--- config.mk ---
export PLATFORM = ihp-sg13g2
export DESIGN_NAME = param_counter
export DESIGN_NICKNAME = d
export VERILOG_FILES = /design/src/rtl/param_counter.sv
export SDC_FILE = /design/constraint.sdc
export NUM_CORES = 1
export LEC_CHECK = 0
export BUFFER_PORTS_ARGS = -buffer_cell sg13g2_buf_2
export CORE_AREA = 24 24 87 90
export DETAILED_ROUTE_END_ITERATION = 7
export DIE_AREA = 0 0 111 114
export GPL_ROUTABILITY_DRIVEN = 0
export GPL_TIMING_DRIVEN = 0
export SLEW_MARGIN = 0
export SYNTH_ARGS = -nofsm -noshare
export SYNTH_HDL_FRONTEND = slang
export SYNTH_SLANG_ARGS = --single-unit
--- constraint.sdc ---
create_clock -name clk -period 1.2 [get_ports clk]
set_input_delay 0.12 -clock clk [delete_from_list [all_inputs] [get_ports clk]]
set_output_delay 0.12 -clock clk [all_outputs]
set_load 0.05 [all_outputs]
--- src/rtl/param_counter.sv ---
// Parametrised up/down counter with wrap or saturate mode at LIMIT.
// It also provides a one-cycle terminal-event pulse and a sticky overflow flag.
module param_counter #(
    parameter int unsigned WIDTH       = 8,
    parameter int unsigned LIMIT       = 255,
    parameter int unsigned RESET_VALUE = 0,
    parameter int unsigned SATURATE    = 0
) (
    input  logic             clk,
    input  logic             reset,
    input  logic             enable,
    input  logic             up_down,
    input  logic             clear,
    input  logic             load,
    input  logic [WIDTH-1:0] load_value,
    output logic [WIDTH-1:0] count,
    output logic             at_limit,
    output logic             at_zero,
    output logic             wrap,
    output logic             overflow
);

    localparam logic [WIDTH-1:0] LimitW = LIMIT[WIDTH-1:0];
    localparam logic [WIDTH-1:0] ResetW = RESET_VALUE[WIDTH-1:0];
    localparam logic [WIDTH-1:0] ZeroW  = '0;
    localparam logic [WIDTH-1:0] OneW   = {{(WIDTH-1){1'b0}}, 1'b1};
    localparam bit               Sat    = (SATURATE != 0);

    logic [WIDTH-1:0] count_q, count_d;
    logic             wrap_q, wrap_d;
    logic             ovf_q, ovf_d;

    // Priority per edge: clear > load > enable > hold.
    always_comb begin
        count_d = count_q;
        wrap_d  = 1'b0;
        ovf_d   = ovf_q;
        if (clear) begin
            count_d = ZeroW;
            ovf_d   = 1'b0;
        end else if (load) begin
            count_d = (load_value > LimitW) ? LimitW : load_value;
        end else if (enable) begin
            if (up_down) begin
                if (count_q == LimitW) begin
                    count_d = Sat ? LimitW : ZeroW;
                    wrap_d  = 1'b1;
                    ovf_d   = 1'b1;
                end else begin
                    count_d = count_q + OneW;
                end
            end else begin
                if (count_q == ZeroW) begin
                    count_d = Sat ? ZeroW : LimitW;
                    wrap_d  = 1'b1;
                    ovf_d   = 1'b1;
                end else begin
                    count_d = count_q - OneW;
                end
            end
        end
    end

    always_ff @(posedge clk or posedge reset) begin
        if (reset) begin
            count_q <= ResetW;
            wrap_q  <= 1'b0;
            ovf_q   <= 1'b0;
        end else begin
            count_q <= count_d;
            wrap_q  <= wrap_d;
            ovf_q   <= ovf_d;
        end
    end

    assign count    = count_q;
    assign wrap     = wrap_q;
    assign overflow = ovf_q;
    assign at_limit = (count_q == LimitW);
    assign at_zero  = (count_q == ZeroW);

endmodule

; After elaboration in Yosys (flattened, before gate mapping)
; Index checks and enable logic that the tools add are counted.
[word_totals]
register_bits = 10
output_inout_bits = 12
elab_cells = 31
[classes]
add_sub_neg = 2
eq_ne = 3
n_mux = 18
n_reduce_logical = 5
[op_table]
columns = cell, count
row1 = two-way mux 8 bit, 6
row2 = two-way mux 1 bit, 12
row3 = "adder 8 x 1 -> 8 bit, second input constant", 1
row4 = "equality test 8 bit, second input constant", 1
row5 = zero test 8 bit, 1
row6 = "subtractor 8 x 1 -> 8 bit, second input constant", 1
row7 = nonzero test 3 bit, 2
row8 = AND reduction 4 bit, 1
row9 = "inequality test 3 x 1 -> 1 bit, second input constant", 1
row10 = "inequality test 2 bit, second input constant", 1
row11 = nonzero test 2 bit, 1

; Longest topological paths before layout
; Gate-level depths: netlist of run 1.
[depth]
word_depth = 6
mapped_depth = 5
mapped_depth_nobuf = 4

; Least setup slack after synthesis of run 1
; OpenSTA, ideal clock, no wires.
[synth_timing]
path_type = reg-to-reg
from = reg count_q[3] (netlist: count[3])
to = reg ovf_q (netlist: overflow)
setup_time_ns = 0.129
t_arrival_ns = 1.092
required_time_ns = 1.071
path_slack_ns = -0.021
path_stages_with_launch = 6
path_buffers = 1
period_less_slack_ns = 1.221
path_cell_list = dfrbpq_1 > buf_2 > nor4_1 > and2_1 > a21oi_1 > o21ai_1
[synth_via]
elab_chain_len = 3
[synth_lines]
columns = item, line
row1 = "start, declared", 29  ; logic [WIDTH-1:0] count_q, count_d;
row2 = "start signal, assigned", 66  ; count_q <= ResetW;
row3 = "start signal, assigned", 70  ; count_q <= count_d;
row4 = zero test 8 bit, --
row5 = net at_zero, 18  ; output logic at_zero,
row6 = nonzero test 3 bit (no line), --
row7 = AND reduction 4 bit (no line), --
row8 = "end signal, assigned", 72  ; ovf_q <= ovf_d;
row9 = "end, declared", 31  ; logic ovf_q, ovf_d;
; The timed path passes the listed nets, and every way through them passes these cells.
; A chain may end at the register's enable or synchronous reset.

; Final worst setup path of run 1
[layout_timing]
from = reg count_q[3] (netlist: count[3])
to = out at_zero
[layout_via]
elab_chain_len = 1
[layout_lines]
columns = item, line
row1 = zero test 8 bit, 80  ; assign at_zero = (count_q == ZeroW);
row2 = "end, declared", 18
; Every way passes these cells.

==> impl_metrics.ini, run 1 <==
[placement]
dp_cells = 114
port_buffers = 25
placed_cell_area_um2 = 1510
dpl.hpwl_mm = 2.51
pre_cts_ws_ns = 0.117

[finish]
stdcell_count = 117
final_common_cell = buf_2
syn_to_final_growth_pct = 24.0
seq_area_um2 = 490
insertedDiodeCount = 0
final_area_um2 = 1550
multi_input_area_um2 = 699
final_cell_mix = buf_2 (31), dfrbpq_1 (10), nand3_1 (7), nor2_1 (7)
nets = 133
drive_gt1_share_pct = 31.6
post-route-util_pct = 40.7
nFillCells = 258

[die]
die_h_um = 114
ioPinCount = 26
die_w_um = 111
fp.dieArea_um2 = 12700
fp-row-count = 16
nWellTaps = 0
coreArea_um2 = 3800
initial_core_util_pct = 32.8

[grt]
grt.total_usage_pct = 3.59
antenna_found_initial = 0
grt_pass1_vias = 743
use_metal3_pct = 5.85
grt_max_degree = 9
grtUsagemetal2_pct = 8.91
grt-busiest-layer = Metal2
grt_pass1_wl_mm = 4.90
overflow = 0
use_metal4_pct = 0

[setup_path]
start_kind = flip-flop
worst_ep_required_time_ns = 1.08
end_kind = primary output
worstPathMaxFanout = 8
crit_arrival_ns = 1.00
critPathKind = reg2out

[worst_hold_path]
hold_class = in2reg

[clocking]
cts_tree = built
clock_latency_ns = 0.17
cts.reportedPaths.clkPinSlew_ns = 0.06
clock_path_buffers = 2
postCtsSetupBuffers = 0
clock-root-buffer = buf_2
cts_made_buffers = 3
cts.sinks = 10
htreeDepth = 1

[synthesis]
synth_nets = 99
avgSynthCellArea_um2 = 14.7
yosysTopAreaCellShare_pct = 39.3
ys_warn_count = 1
syn_inst = 85
synth_area_um2 = 1250
yosysTopAreaCell = dfrbpq_1
ys_ff_latch = 10
ys_types = 25
ys_seq_area_share_pct = 39.3
ys_top_cells_by_area = dfrbpq_1 (39%), a22oi_1 (5.2%), nand3_1 (5.1%)

[pwr]
swShare_pct = 25.4
p_int_mw = 0.593
power_frac_seq_pct = 62.0
leakagePower_nw = 145
power_mw = 0.795
combPwrFrac_pct = 22.9
net-switching-power_mw = 0.202
max-vdd-ir-drop_uv = 2460
p_clk_share_pct = 15.2
power.density_nw_per_um2 = 514

[drt]
drt-pass1-iter-count = 4
vias = 746
drc = 0
wl_per_cell_um = 27.3
totalWireLength_mm = 3.19
detail-route-antenna-nets = 0
via_per_inst = 6.38
first_iter_violations = 56

[timing]
slew_headroom_pct = 89.0
setup_tns_ns = 0
rsz0062_at_grt = no
fin_hold_ws_ns = 0.123
hold_viol = 0
fmax_mhz = 894
skew_ns = 0.00853
slew_viol_final = 0
drv_fanout = 0
setup-violations-final = 0
setup_ws_ns = 0.0814
tightest_slew_ns = 0.275
fin_crit_ns = 1.12
period_share_pct = 93.2

[flow_run]
maxCapViolCount = 0

[status]
status = completed
worst paths after layout:
| kind | endpoint | from | slack, ns | cells past startpoint |
|---|---|---|---|---|
| min in group asynchronous | overflow$_DFFE_PP0P_ | reset | 0.20 | 2 |
| worst min register to register | overflow$_DFFE_PP0P_ | overflow$_DFFE_PP0P_ | 0.30 | 2 |
| worst max register to register | count[5]$_DFFE_PP0P_ | count[0]$_DFFE_PP0P_ | 0.10 | 5 |
| max in group asynchronous | count[2]$_DFFE_PP0P_ | reset | 0.68 | 3 |
| worst min-delay path | count[0]$_DFFE_PP0P_ | clear | 0.12 | 2 |
| worst max-delay path | at_zero | count[3]$_DFFE_PP0P_ | 0.08 | 5 |
worst max-delay path, cell delays in order, from the launching register on:
cell      delay (ns)
dfrbpq_1        0.20
buf_2           0.09
buf_2           0.11
nor4_2          0.15
and2_2          0.15
buf_2           0.15
Yosys cell counts, drive strengths merged:
library cell	n
a21oi	6
a22oi	6
and2	3
and3	1
and4	3
buf	3
dfrbpq	10
inv	6
nand2	5
nand2b	1
nand3	7
nand4	3
nor2	7
nor2b	3
nor3	2
nor4	3
o21ai	6
or3	1
or4	4
xnor2	2
xor2	3
metal layers:
metal | part of all wire, % | up-vias | wire length [um]
Metal5 | 0 | - | 0
Metal4 | 1.8 | 0 | 58
Metal3 | 47 | 21 | 1500
Metal2 | 51 | 342 | 1630
Metal1 | - | 383 | -
power by group through the flow:
stage	clock (mW)	sequential (mW)	combinational (mW)
floorplan	0	0.534	0.0795
global placement	0	0.501	0.170
detailed placement	0	0.500	0.180
CTS	0.128	0.492	0.182
global route	0.145	0.494	0.196
finish	0.121	0.493	0.182
final cells by class:
| type | count | area share (%) |
|---|---|---|
| Timing Repair Buffer | 29 | 16.8 |
| Inverter | 6 | 2.11 |
| Clock buffer | 3 | 1.76 |
| Buffer | 3 | 2.58 |
| Multi-Input combinational cell | 66 | 45.1 |
| Sequential cell | 10 | 31.7 |
state kept, by name, summed over array words and instances, names as in the netlist:
| name | flops |
|---|---|
| wrap | 1 |
| count | 8 |
| overflow | 1 |
timing repair:
| item | CTS | global route |
|---|---|---|
| resized for setup | 1 | 2 |
| endpoints found under the setup margin | 1 | 2 |
| hold buffers | 0 | 0 |
cell families after synthesis:
| group | after synthesis | synth area share (%) |
|---|---|---|
| simple gates | 43 | 35.2 |
| compound gates | 18 | 13.9 |
| flops | 10 | 39.3 |
| buf+inv | 9 | 5.82 |
| xor+xnor | 5 | 5.82 |
Power figures use the tool's default switching activity.
==> inputs of run 2 (changes only) <==
--- a/config.mk
+++ b/config.mk
@@ -11,6 +11,7 @@
 export DIE_AREA = 0 0 111 114
 export GPL_ROUTABILITY_DRIVEN = 0
 export GPL_TIMING_DRIVEN = 0
+export PLACE_DENSITY_LB_ADDON = 0.3
 export SLEW_MARGIN = 0
 export SYNTH_ARGS = -nofsm -noshare
 export SYNTH_HDL_FRONTEND = slang
==> run 2 against run 1 <==
Net effect: combinational power hardly changed; critical path depth unchanged; setup slack got worse by 0.0048 ns; global-route usage barely moved; core utilization grew 0.57 points; non-clock buffer count rose by 1; cell count is 0.85% higher; sequential share of layout area decreased by 0.44 points; wire length shrank 0.88%; critical path type unchanged; critical endpoint is now at_limit.
==> impl_metrics.ini, run 2 (same netlist as run 1, synthesis figures left out) <==
[die]
coreArea_um2 = 3800
ioPinCount = 26
die_w_um = 111
fp.dieArea_um2 = 12700
nWellTaps = 0
initial_core_util_pct = 32.8
fp-row-count = 16
die_h_um = 114

[clocking]
cts_tree = built
clock-root-buffer = buf_2
clock_path_buffers = 2
htreeDepth = 1
clock_latency_ns = 0.17
cts.reportedPaths.clkPinSlew_ns = 0.07
cts.sinks = 10
cts_made_buffers = 3

[setup_path]
critPathCapture = at_limit
worst_ep_required_time_ns = 1.08
end_kind = primary output
ff2ff_setup_slack_ns = 0.12
timing.rr.start = count[3]$_DFFE_PP0P_
crit_arrival_ns = 1.00
worstPathMaxFanout = 8
critPathKind = reg2out
crit_path_start = count[3]$_DFFE_PP0P_
r2r_cells = 7
r2r-end = overflow$_DFFE_PP0P_
start_kind = flip-flop

[pwr]
p_int_mw = 0.595
swShare_pct = 26.0
combPwrFrac_pct = 22.9
leakagePower_nw = 145
power_frac_seq_pct = 61.3
p_clk_share_pct = 15.8
net-switching-power_mw = 0.208
max-vdd-ir-drop_uv = 2880
power.density_nw_per_um2 = 512

[finish]
nets = 134
final_area_um2 = 1570
final_cell_mix = buf_2 (27), dfrbpq_1 (10), nand3_1 (7), nor2_1 (7)
final_common_cell = buf_2
insertedDiodeCount = 0
largest_reg_flops = 8
syn_to_final_growth_pct = 25.7
post-route-util_pct = 41.3
drive_gt1_share_pct = 30.5

[drt]
first_iter_violations = 68
vias = 733
via_per_inst = 6.21
drc = 0
totalWireLength_mm = 3.16
drt-pass1-iter-count = 4
detail-route-antenna-nets = 0
wl_per_cell_um = 26.8

[timing]
fmax_mhz = 890
tightest_slew_ns = 0.274
hold_viol = 0
setup_ws_ns = 0.0766
skew_ns = 0.00880
fin_crit_ns = 1.12
period_share_pct = 93.6
setup-violations-final = 0
drv_fanout = 0
slew_viol_final = 0
fin_hold_ws_ns = 0.116
slew_headroom_pct = 89.1

[grt]
grt_max_degree = 9
antenna_found_initial = 0
overflow = 0
grt.total_usage_pct = 3.60
grt_pass1_wl_mm = 4.87
grt_pass1_vias = 745

[placement]
placed_cell_area_um2 = 1510
pre_cts_ws_ns = 0.0984
dpl.hpwl_mm = 2.53
port_buffers = 25

[flow_run]
maxCapViolCount = 0

[worst_hold_path]
min-delay-start = load_value[0]
hold_class = in2reg

[status]
status = completed
==> run 2: timing repair <==
item	4_1_cts	5_1_grt
hold buffers	0	0
endpoints found under the setup margin	2	3
setup buffers	0	1
pin swaps	1	3
resized for setup	2	3
==> run 2: how the worst min path moves through the flow <==
stage | to | depth (start not counted)
global route | count[0]$_DFFE_PP0P_ | 3
CTS | count[0]$_DFFE_PP0P_ | 3
floorplan | count[0]$_DFFE_PP0P_ | 1
detailed placement | overflow$_DFFE_PP0P_ | 2
finish | count[0]$_DFFE_PP0P_ | 3
global placement | overflow$_DFFE_PP0P_ | 2
==> run 2: critical path, stage by stage (launching register included) <==
cell	delay [ns]
dfrbpq_1	0.21
buf_2	0.10
buf_4	0.11
nand4_1	0.14
nor2_1	0.12
buf_4	0.16
==> run 2: cell type report <==
| class | instances | area [um2] |
|---|---|---|
| buffer | 3 | 39.9 |
| clock buffer | 3 | 27.2 |
| fill | 253 | 2230 |
| inverter | 6 | 32.7 |
| multi-input combinational | 66 | 699 |
| sequential | 10 | 490 |
| timing repair buffer | 30 | 281 |
==> run 2: metrics by stage <==
stage / total power, mW / std cells / setup TNS [ns]
5_1_grt: 0.832 / 118 / -0.0159
3_3_place_gp: 0.672 / 110 / 0
2_1_floorplan: 0.614 / 85 / 0
6_report: 0.803 / 118 / 0
3_5_place_dp: 0.680 / 114 / 0
4_1_cts: 0.801 / 117 / 0
==> run 2: layer usage <==
metal | routed length, um | track usage [%] | vias to the layer above
Metal5 | 0 | 0 | -
Metal2 | 1620 | 9.14 | 330
Metal1 | - | - | 385
Metal4 | 65 | 0 | 0
Metal3 | 1480 | 5.71 | 18
==> run 2: power groups by stage <==
stage	registers (mW)	clock network, mW	logic (mW)
floorplan	0.534	0	0.0795
global placement	0.501	0	0.170
detailed placement	0.500	0	0.180
CTS	0.492	0.127	0.182
global route	0.494	0.137	0.201
finish	0.492	0.127	0.184
==> inputs of run 3 (changes only) <==
--- a/config.mk
+++ b/config.mk
@@ -11,7 +11,7 @@
 export DIE_AREA = 0 0 111 114
 export GPL_ROUTABILITY_DRIVEN = 0
 export GPL_TIMING_DRIVEN = 0
-export PLACE_DENSITY_LB_ADDON = 0.3
+export PLACE_DENSITY = 0.5
 export SLEW_MARGIN = 0
 export SYNTH_ARGS = -nofsm -noshare
 export SYNTH_HDL_FRONTEND = slang
==> run 3 against run 2 <==
Net effect: cell count shrank 0.85%; sequential power is essentially flat; wire length shrank 4.6%; count of clock-buffer cells in the layout is the same; largest cell class unchanged; highest routed layer unchanged.
==> impl_metrics.ini, run 3 (same netlist as run 1, synthesis figures left out) <==
[placement]
dpl.hpwl_mm = 2.44
pre_cts_ws_ns = 0.0923
port_buffers = 25
dp_cells = 114
placed_cell_area_um2 = 1510

[timing]
slew_headroom_pct = 89.8
setup-violations-final = 0
drv_fanout = 0
setup_ws_ns = 0.114
rsz0062_at_grt = yes
period_share_pct = 90.5
fin_hold_ws_ns = 0.121
setup_tns_ns = 0
slew_viol_final = 0
hold_viol = 0
fmax_mhz = 921
skew_ns = 0.00457
tightest_slew_ns = 0.256
fin_crit_ns = 1.09

[die]
fp-row-count = 16
initial_core_util_pct = 32.8
die_w_um = 111
ioPinCount = 26
fp.dieArea_um2 = 12700
die_h_um = 114
nWellTaps = 0
coreArea_um2 = 3800

[finish]
stdcell_count = 117
post-route-util_pct = 40.9
final_area_um2 = 1560
largest_reg_flops = 8
drive_gt1_share_pct = 30.8
final_common_cell = buf_2
syn_to_final_growth_pct = 24.7
insertedDiodeCount = 0
nets = 133
final_cell_mix = buf_2 (28), dfrbpq_1 (10), nand3_1 (7), nor2_1 (7)

[grt]
grt_pass1_wl_mm = 4.88
overflow = 0
grt.total_usage_pct = 3.52
grt_max_degree = 9
antenna_found_initial = 0
grt_pass1_vias = 757

[pwr]
leakagePower_nw = 144
power_mw = 0.795
max-vdd-ir-drop_uv = 2210
power.density_nw_per_um2 = 511

[clocking]
hold_buffers = 0
cts.sinks = 10
clock_latency_ns = 0.16
clock_path_buffers = 2
cts_tree = built
htreeDepth = 1
clock-root-buffer = buf_2
cts_made_buffers = 3
cts.reportedPaths.clkPinSlew_ns = 0.06

[setup_path]
end_kind = primary output
worst-path-buf-inv = 3
worstPathMaxFanout = 8
cp_cell_sequence = buf_2, buf_2, nand4_1, nor2_1, buf_4
cpMostUsedCell = buf_2
cpMaxStageDelayCell = dfrbpq_1
start_kind = flip-flop
cpPeakStageDelay_ns = 0.20
path_delay_family = buffers and inverters
crit_arrival_ns = 0.97
worst_ep_required_time_ns = 1.08
critPathKind = reg2out

[drt]
dr_wl_metal3_mm = 1.44
drt-pass1-iter-count = 4
route.metal4.wl_um = 57
detail-route-antenna-nets = 0
drc = 0
totalWireLength_mm = 3.02
vias = 710
drt-metal2-wl_mm = 1.52
first_iter_violations = 62
highest-signal-layer = Metal4
wl_per_cell_um = 25.8
via_per_inst = 6.07

[flow_run]
maxCapViolCount = 0

[worst_hold_path]
hold_class = in2reg

[status]
status = completed
run 3: changes by cell type in the layout (fill, tap and decap cells not counted):
cell and delta:
buf_1 -1, buf_2 +1, buf_4 -1
run 3: where the power goes:
group | total [mW] | internal, mW | switching, mW
Sequential | 0.492 | 0.474 | 0.0183
Combinational | 0.180 | 0.0702 | 0.110
Clock | 0.122 | 0.0499 | 0.0722
Total | 0.795 | 0.594 | 0.201
run 3: path summary, 6_finish.rpt:
check | end | depth (start not counted) | start | slack, ns
max | at_limit | 5 | count[3]$_DFFE_PP0P_ | 0.11
min | count[0]$_DFFE_PP0P_ | 3 | load_value[0] | 0.12
max reg2reg | count[7]$_DFFE_PP0P_ | 5 | count[0]$_DFFE_PP0P_ | 0.14
min reg2reg | overflow$_DFFE_PP0P_ | 2 | overflow$_DFFE_PP0P_ | 0.30
max in group asynchronous | count[1]$_DFFE_PP0P_ | 3 | reset | 0.69
min in group asynchronous | overflow$_DFFE_PP0P_ | 2 | reset | 0.20
run 3: repair_timing:
action                                  in CTS  in global routing
gates resized for setup                      1                  3
pin swaps                                    0                  2
endpoints found under the setup margin       1                  3
hold endpoints to repair                     0                  0
setup buffers                                0                  0
run 3: final cells by class:
class / instances / area (um2)
sequential: 10 / 490
inverter: 6 / 32.7
timing repair buffer: 29 / 269
buffer: 3 / 39.9
clock buffer: 3 / 27.2
fill: 258 / 2250
multi-input combinational: 66 / 699
run 3: worst register-to-register path, stage delays in order (launching register included):
cell and delay (ns):
dfrbpq_1 0.21, buf_8 0.09, nor4_2 0.25, a22oi_1 0.14
or4_1 0.21, nand3_1 0.04
run 3: routing by layer:
layer   GRT usage (%)  vias to the layer above
Metal5              0                        -
Metal4              0                        0
Metal3           5.91                       18
Metal2           8.48                      308
Metal1              -                      384
